### src/rtl/sipo_pkg.sv
// Shared definitions for the serial-in/parallel-out deframer.
// Optional feature macro: PARITY_CHECK_EN (adds a trailing even-parity bit per frame).
package sipo_pkg;

    localparam int SIPO_DATA_W_DEFAULT = 8;

`ifdef PARITY_CHECK_EN
    typedef enum logic [1:0] {
        ST_IDLE   = 2'd0,
        ST_SHIFT  = 2'd1,
        ST_PARITY = 2'd2
    } sipo_state_e;
`else
    typedef enum logic [1:0] {
        ST_IDLE   = 2'd0,
        ST_SHIFT  = 2'd1
    } sipo_state_e;
`endif

endpackage

### src/rtl/sipo_shift_core.sv
// Shift register and bit counter for the deframer; handles bit ordering.
// Optional feature macro: PARITY_CHECK_EN (word output becomes the settled register).
// DATA_W must be at least 2.
module sipo_shift_core
    import sipo_pkg::*;
#(
    parameter int DATA_W    = SIPO_DATA_W_DEFAULT,
    parameter bit MSB_FIRST = 1'b1
) (
    input  logic              clk,
    input  logic              reset,
    input  logic              sample,
    input  logic              serial_in,
    output logic [DATA_W-1:0] word,
    output logic              last_bit
);

    localparam int CNT_W = $clog2(DATA_W);

    logic [CNT_W-1:0]  count_r;
    logic [DATA_W-1:0] shift_r;
    logic [DATA_W-1:0] shift_next_s;

    // Insert the incoming bit at the end that matches the configured bit order
    always_comb begin
        shift_next_s = shift_r;
        if (MSB_FIRST) begin
            shift_next_s = {shift_r[DATA_W-2:0], serial_in};
        end else begin
            shift_next_s = {serial_in, shift_r[DATA_W-1:1]};
        end
    end

    assign last_bit = (count_r == CNT_W'(DATA_W - 1));

`ifdef PARITY_CHECK_EN
    // The word is complete in the register by the time the parity bit arrives
    assign word = shift_r;
`else
    // Without parity the frame completes on the last data edge, so expose the
    // word including the bit being sampled right now
    assign word = shift_next_s;
`endif

    // Sample one bit per enabled edge; counter wraps at the end of the data bits
    always_ff @(posedge clk) begin
        if (reset) begin
            count_r <= {CNT_W{1'b0}};
            shift_r <= {DATA_W{1'b0}};
        end else if (sample) begin
            shift_r <= shift_next_s;
            if (last_bit) begin
                count_r <= {CNT_W{1'b0}};
            end else begin
                count_r <= count_r + CNT_W'(1);
            end
        end else begin
            count_r <= count_r;
            shift_r <= shift_r;
        end
    end

endmodule

### src/rtl/sipo_deframer.sv
// Serial-in/parallel-out deframer with a one-word holding register,
// valid/ready handshake and a sticky overrun flag.
// Optional feature macro: PARITY_CHECK_EN (even-parity bit after the data bits,
// reported on parity_err).
module sipo_deframer
    import sipo_pkg::*;
#(
    parameter int DATA_W    = SIPO_DATA_W_DEFAULT,
    parameter bit MSB_FIRST = 1'b1
) (
    input  logic              clk,
    input  logic              reset,
    input  logic              serial_in,
    input  logic              shift_en,
    input  logic              out_ready,
    output logic [DATA_W-1:0] parallel_out,
    output logic              out_valid,
    output logic              overrun,
    output logic              busy
`ifdef PARITY_CHECK_EN
    ,
    output logic              parity_err
`endif
);

    sipo_state_e       state_r;
    sipo_state_e       state_next_s;
    logic              sample_s;
    logic              complete_s;
    logic              last_bit_s;
    logic [DATA_W-1:0] word_s;

`ifdef PARITY_CHECK_EN
    // 1 when data plus parity bit has odd weight, i.e. even parity violated
    function automatic logic parity_bad(input logic [DATA_W-1:0] data, input logic par);
        return ^{data, par};
    endfunction
`endif

    sipo_shift_core #(
        .DATA_W    (DATA_W),
        .MSB_FIRST (MSB_FIRST)
    ) u_core (
        .clk       (clk),
        .reset     (reset),
        .sample    (sample_s),
        .serial_in (serial_in),
        .word      (word_s),
        .last_bit  (last_bit_s)
    );

    // State register
    always_ff @(posedge clk) begin
        if (reset) begin
            state_r <= ST_IDLE;
        end else begin
            state_r <= state_next_s;
        end
    end

    // Next-state logic: decide when to sample a data bit and when a frame completes
    always_comb begin
        state_next_s = state_r;
        sample_s     = 1'b0;
        complete_s   = 1'b0;
        case (state_r)
            ST_IDLE: begin
                if (shift_en) begin
                    sample_s     = 1'b1;
                    state_next_s = ST_SHIFT;
                end else begin
                    state_next_s = ST_IDLE;
                end
            end
            ST_SHIFT: begin
                if (shift_en) begin
                    sample_s = 1'b1;
                    if (last_bit_s) begin
`ifdef PARITY_CHECK_EN
                        state_next_s = ST_PARITY;
`else
                        complete_s   = 1'b1;
                        state_next_s = ST_IDLE;
`endif
                    end else begin
                        state_next_s = ST_SHIFT;
                    end
                end else begin
                    state_next_s = ST_SHIFT;
                end
            end
`ifdef PARITY_CHECK_EN
            ST_PARITY: begin
                if (shift_en) begin
                    complete_s   = 1'b1;
                    state_next_s = ST_IDLE;
                end else begin
                    state_next_s = ST_PARITY;
                end
            end
`endif
            default: begin
                state_next_s = ST_IDLE;
            end
        endcase
    end

    // Holding register, handshake, sticky overrun and registered busy flag
    always_ff @(posedge clk) begin
        if (reset) begin
            parallel_out <= {DATA_W{1'b0}};
            out_valid    <= 1'b0;
            overrun      <= 1'b0;
            busy         <= 1'b0;
`ifdef PARITY_CHECK_EN
            parity_err   <= 1'b0;
`endif
        end else begin
            busy <= (state_next_s != ST_IDLE);
            if (complete_s) begin
                if (!out_valid || out_ready) begin
                    parallel_out <= word_s;
                    out_valid    <= 1'b1;
`ifdef PARITY_CHECK_EN
                    parity_err   <= parity_bad(word_s, serial_in);
`endif
                end else begin
                    overrun <= 1'b1;
                end
            end else if (out_valid && out_ready) begin
                out_valid <= 1'b0;
            end else begin
                out_valid <= out_valid;
            end
        end
    end

endmodule

### config.mk
export PLATFORM = asap7
export DESIGN_NAME = sipo_deframer
export DESIGN_NICKNAME = d
export VERILOG_FILES = /design/src/rtl/sipo_pkg.sv /design/src/rtl/sipo_shift_core.sv /design/src/rtl/sipo_deframer.sv
export SDC_FILE = /design/constraint.sdc
export NUM_CORES = 1
export LEC_CHECK = 0
export BUFFER_PORTS_ARGS = -buffer_cell BUFx3_ASAP7_75t_R
export CAP_MARGIN = 15
export CORE_AREA = 1 1 8.3 7.1
export CORNER = TC
export DETAILED_ROUTE_END_ITERATION = 8
export DIE_AREA = 0 0 9.3 8.1
export PLACE_DENSITY = 0.55
export RECOVER_POWER = 25
export SETUP_SLACK_MARGIN = 15.0
export SLEW_MARGIN = 10
export SYNTH_ARGS = -nofsm -noshare
export SYNTH_HDL_FRONTEND = slang
export SYNTH_HIERARCHICAL = 1
export SYNTH_MINIMUM_KEEP_SIZE = 0
export SYNTH_SLANG_ARGS = --single-unit
### constraint.sdc
# times in ps, capacitances in fF
create_clock -name clk -period 330 [get_ports clk]
set_input_delay 16.5 -clock clk [delete_from_list [all_inputs] [get_ports clk]]
set_output_delay 16.5 -clock clk [all_outputs]
set_load 2 [all_outputs]
==> flow_metrics.tcl, run 1 <==
set metrics [dict create \
    arrival_ps 272 \
    postLayoutCoreUtil_pct 36.53 \
    design_area_um2 15.70 \
    cp.depth 5 \
    use_m4_pct 2.481 \
    max_freq_mhz 4438 \
    cp_slowest_cell "DFFHQNx1" \
    crit_type "reg -> reg" \
    hold_buffers 4 \
    die_h_um 8.100 \
    setup_tns_ps 0 \
    fin_nets 121 \
    dr.first_iter.drc_count 7 \
    crit_path_start "u_core/count_r[0]" \
    start_util_pct 30.87 \
    powerDensity_nw_per_um2 8141 \
    fillerInstances 205 \
    cts_tree "done" \
    grt.busiest_layer "M2" \
    worstMarginPinSlew_ps 106.8 \
    syn_to_final_growth_pct 18.35 \
    cts-root-buf "BUFx2" \
    start_kind "register" \
    worstSetupEndpointType "register" \
    hold_viol_final 0 \
    numClockSinks 21 \
    grt_pass1_wl_um 352 \
    required_ps 377 \
    wirelength_um 202 \
    period_share_pct 68.29 \
    placed_cells 151 \
    maxCapViolCount 0 \
    cts_made_buffers 3 \
    hold_depth 4 \
    slowest_delay_ps 71 \
    ys_seq_elements 21 \
    p_leak_nw 14.43 \
    grt_util_m2_pct 8.058 \
    r2r_cells 5 \
    m3_usage_pct 5.882 \
    r2r_slack_ps 105 \
    grtUsageTotal_pct 3.542 \
    post_cts_resized 0 \
    dieWidth_um 9.300 \
    placed_area_um2 15.12 \
    hold_class "in -> reg" \
    netlist_area_um2 13.27 \
    min_period_ps 225.3 \
    seq_area_frac_synth_pct 46.15 \
    rsz0062_at_grt "false" \
    rows 22 \
    wl_per_cell_um 1.270 \
    setup_violations 0 \
    clkTransAtPathRegs_ps 35 \
    clk_latency_ps 47 \
    wl_m3_um 88 \
    power_mw 0.1278 \
    drt-vias-per-instance 5.333 \
    syn_nets 101 \
    multiInputGateArea_um2 5.336 \
    seqCellArea_um2 6.124 \
    peakVddDrop_mv 1.716 \
    ys_warn_count 33 \
    slew_viol_final 0 \
    yosysUniqueCellTypes 23 \
    io_pins 16 \
    cp_max_fo 9 \
    overflow 0 \
    grt_max_degree 21 \
    diodes 0 \
    relSlewSlack_pct 66.62 \
    dieArea_um2 75.33 \
    syn_area_per_cell_um2 0.1382 \
    worst-path-buf-inv 1 \
    num_vias 848 \
    first_global_vias 853 \
    routedLengthm2_um 91 \
    remaining_drc_errors 0 \
    synthesis.instances 96 \
    port_buffers 15 \
    htreeDepth 1 \
    hpwl_um 153.9 \
    layout.cells.non_filler 159 \
    crit_end "parallel_out[6]" \
    antenna_left 0 \
    gp_congestion 0.4845 \
    drive_gt1_share_pct 46.09 \
    drtPass1Iterations 3 \
    r2r_start "u_core/count_r[0]" \
    worstReg2RegEnd "parallel_out[6]" \
    outcome "finished clean" \
    cts_buffer_depth 2 \
    critical_path.top_delay_family "simple AND/OR/NAND/NOR gates" \
    wl_m4_um 15 \
    fin_skew_ps 3.167 \
    coreArea_um2 42.98 \
    path_cells "OR3x1 > INVx1 > NAND2x2 > OR4x1 > OA211x2" \
    layout_common_cells "INVx1 (21), DFFHQNx1 (21), OA211x2 (16), BUFx3 (15)" \
    cts_setup_buffers 0 \
]
[cells in the mapped netlist]
cell type  count  area [µm²]
AND2x2         1     0.08748
AND3x2         1      0.1021
OR2x2          1     0.08748
OAI21x1        1      0.1166
NAND2x2        2      0.2916
OA211x2       16       1.866
OR3x1          1     0.08748
NAND2x1        7      0.6124
OR4x1          8      0.8165
AOI21x1        1      0.1166
AND4x2         3      0.3499
BUFx2          1     0.07290
NOR2x2         1      0.1458
OA21x2         1      0.1021
BUFx6f         1      0.1458
INVx8          1      0.1458
XNOR2x2        1      0.1604
NOR2x1         2      0.1750
BUFx12f        2      0.5249
INVx1         21      0.9185
OR2x4          1      0.1166
AO21x2         1      0.1021
DFFHQNx1      21       6.124
[cell families after synthesis]
kind of cell           synth area share (%)
AO/OA/AOI/OAI                         17.36
XOR/XNOR                              1.209
buffers and inverters                 13.63
flip-flops                            46.15
AND/OR/NAND/NOR                       21.65
[worst register-to-register path, delay by kind of cell (launching register included)]
kind / cells / stage delay, ps
compound gates: 1 / 36
buf+inv: 1 / 20
simple gates: 3 / 98
flops: 1 / 71
[state kept, by name, indices dropped and copies added (netlist names)]
| register | flops |
|---|---|
| overrun | 1 |
| u_core/shift_r | 7 |
| u_core/count_r | 3 |
| out_valid | 1 |
| state_r | 1 |
| parallel_out | 8 |
[report_power, final]
part / internal, mW / switching (mW) / total [mW]
logic: 0.00619 / 0.00599 / 0.0122
clock network: 0.0124 / 0.0225 / 0.0349
registers: 0.0776 / 0.00312 / 0.0807
[metrics by stage]
step / setup WS (ps) / hold slack [ps]
floorplan: 119.0 / 11.21
global placement: 111.2 / 31.33
detailed placement: 107.6 / 31.39
CTS: 104.1 / 8.352
global route: 98.23 / 7.698
finish: 104.7 / 9.562
[per-layer routing]
layer | part of all wire [%] | up-vias
M1 | - | 359
M6 | 0 | 0
M5 | 3.5 | 0
M7 | 0 | -
M3 | 44 | 36
M4 | 7.4 | 10
M2 | 45 | 443
[worst min path at each step]
stage / start / to / slack (ps)
after floorplan: reset / out_valid / 11
after global placement: reset / out_valid / 31
after detailed placement: reset / out_valid / 31
after CTS: out_ready / out_valid / 8
after global routing: out_ready / out_valid / 8
final: out_ready / out_valid / 10
[layout make-up]
cell class / instances / area share (%)
Sequential cell: 21 / 39.00
Multi-Input combinational cell: 49 / 33.98
Timing Repair Buffer: 19 / 10.21
Tap cell: 44 / 8.171
Inverter: 22 / 6.778
Clock buffer: 4 / 1.857
Note: power is estimated with default switching activity, not from simulation.
==> inputs of run 2 (changes only) <==
Settings changed: PLACE_DENSITY 0.55 to 0.57.
Clock period 330 ps to 200 ps, I/O delays scaled along.
==> run 2 against run 1 <==
Highest routed layer unchanged; critical endpoint unchanged; fmax is 11% higher; the flow now finishes with violations (negative setup slack); via count grew 3.5%; worst hold slack got worse by 3.9 ps; cell count up 5.0%; clock power increased by 64%; total power rose by 68%; routed wire length increased by 5.4%; clock skew is 0.37 ps higher.
==> flow_metrics.tcl, run 2 (synthesis gave the netlist of run 1 again) <==
set metrics [dict create \
    cts_buffer_depth 2 \
    min_period_ps 203.3 \
    cts_made_buffers 3 \
    relSlewSlack_pct 77.85 \
    coreArea_um2 42.98 \
    io_pins 16 \
    slew_viol_final 0 \
    wl_m4_um 13 \
    r2r_slack_ps -3 \
    die_h_um 8.100 \
    wl_m3_um 100 \
    syn_to_final_growth_pct 23.95 \
    arrival_ps 239 \
    start_kind "register" \
    holdWs_ps 5.652 \
    r2r_cells 4 \
    hold_class "in -> reg" \
    largestRegisters "parallel_out (8), u_core/shift_r (7), u_core/count_r (3)" \
    wirelength_um 213 \
    cp_slowest_cell "DFFHQNx1" \
    hold_viol_final 0 \
    path_cells "OR3x1 > INVx2 > AND4x2 > OA211x2" \
    fillerInstances 225 \
    largest_reg_flops 8 \
    design_area_um2 16.45 \
    fin_nets 129 \
    wl_per_cell_um 1.275 \
    start_util_pct 30.87 \
    pre_cts_ws_ps 0.4618 \
    power_mw 0.2149 \
    drtPass1Iterations 2 \
    hold_depth 3 \
    diodes 0 \
    setup_slack_ps -3.316 \
    max_freq_mhz 4918 \
    postLayoutCoreUtil_pct 38.26 \
    worstSetupEndpointType "register" \
    setup_violations 9 \
    rows 22 \
    gp_congestion 0.4839 \
    overflow 0 \
    top_layer_used "M5" \
    crit_type "reg -> reg" \
    largest_register "parallel_out" \
    routedLengthm2_um 95 \
    placed_cells 155 \
    cts-root-buf "BUFx2" \
    holdPathEnd "u_core/count_r[1]" \
    placed_area_um2 15.48 \
    hpwl_um 159.6 \
    num_vias 878 \
    outcome "finished, violations left" \
    clk_latency_ps 47 \
    clkTransAtPathRegs_ps 35 \
    cts_tree "done" \
    drive_gt1_share_pct 50.41 \
    layout_common_cells "DFFHQNx1 (21), INVx1 (20), BUFx3 (20), OA211x2 (16), BUFx2 (10)" \
    remaining_drc_errors 0 \
    grtUsageTotal_pct 3.664 \
    fin_skew_ps 3.540 \
    layout.cells.non_filler 167 \
    dieArea_um2 75.33 \
    htreeDepth 1 \
    required_ps 236 \
    worstReg2RegEnd "parallel_out[6]" \
    dieWidth_um 9.300 \
    period_share_pct 101.7 \
    first_global_vias 865 \
    maxCapViolCount 0 \
    r2r_start "u_core/count_r[2]" \
    setup_tns_ps -23.35 \
    peakVddDrop_mv 3.431 \
    antenna_left 0 \
    port_buffers 15 \
    cp_max_fo 8 \
    p_leak_nw 15.46 \
    grt_max_degree 22 \
    violations "negative setup slack" \
    worstMarginPinSlew_ps 70.88 \
    powerDensity_nw_per_um2 13070 \
    rsz0062_at_grt "true" \
    grt_pass1_wl_um 360 \
    drt-vias-per-instance 5.257 \
    dr.first_iter.drc_count 11 \
    holdCritStartpoint "shift_en" \
    final_common_cell "DFFHQNx1" \
    numClockSinks 21 \
    slowest_delay_ps 60 \
]
-- run 2: cell count changes in the layout (fill, tap and decap cells not counted), sizes merged --
cell,previous run,this run
BUF,23,30
NAND2,9,10
-- run 2: worst max path at each step --
stage / slack, ps / cells after the start / to / start
2_1_floorplan: -5 / 4 / parallel_out[0] / u_core/count_r[0]
3_3_place_gp: 1 / 4 / parallel_out[0] / u_core/count_r[0]
3_5_place_dp: 0.5 / 5 / parallel_out[6] / u_core/count_r[2]
4_1_cts: -3 / 4 / parallel_out[6] / u_core/count_r[2]
5_1_grt: -10 / 4 / parallel_out[4] / u_core/count_r[1]
6_report: -3 / 4 / parallel_out[6] / u_core/count_r[2]
-- run 2: where the power goes --
group | internal, mW | switching (mW) | leakage [nW]
registers | 0.128 | 0.00342 | 4.67
clock network | 0.0205 | 0.0367 | 0.273
logic | 0.0133 | 0.0129 | 10.5
total | 0.162 | 0.0530 | 15.5
-- run 2: cell type report --
class                      count  area, µm²  share of cell area [%]
clock buffer                   4     0.2916                   1.773
inverter                      22      1.079                   6.560
multi-input combinational     50      5.482                   33.33
sequential                    21      6.124                   37.23
tap                           44      1.283                   7.801
timing repair buffer          26      2.187                   13.30
-- run 2: worst max-delay path, delay by kind of cell, from the launching register on --
kind	cells	cell delay, ps
AO/OA/AOI/OAI	1	33
AND/OR/NAND/NOR	2	82
buffers and inverters	1	16
flip-flops	1	60
-- run 2: layer usage --
| metal | global-route usage, % | vias up |
|---|---|---|
| M1 | - | 376 |
| M2 | 8.337 | 467 |
| M3 | 6.341 | 26 |
| M4 | 2.427 | 9 |
| M5 | 0.9588 | 0 |
| M6 | 0 | 0 |
| M7 | 0 | - |
-- run 2: repair_timing --
action	CTS	global route
gates cloned	1	0
gates resized for setup	0	1
setup buffers	0	1
hold buffers	5	1
hold endpoints to repair	3	1
endpoints found under the setup margin	10	10
pin swaps	7	0
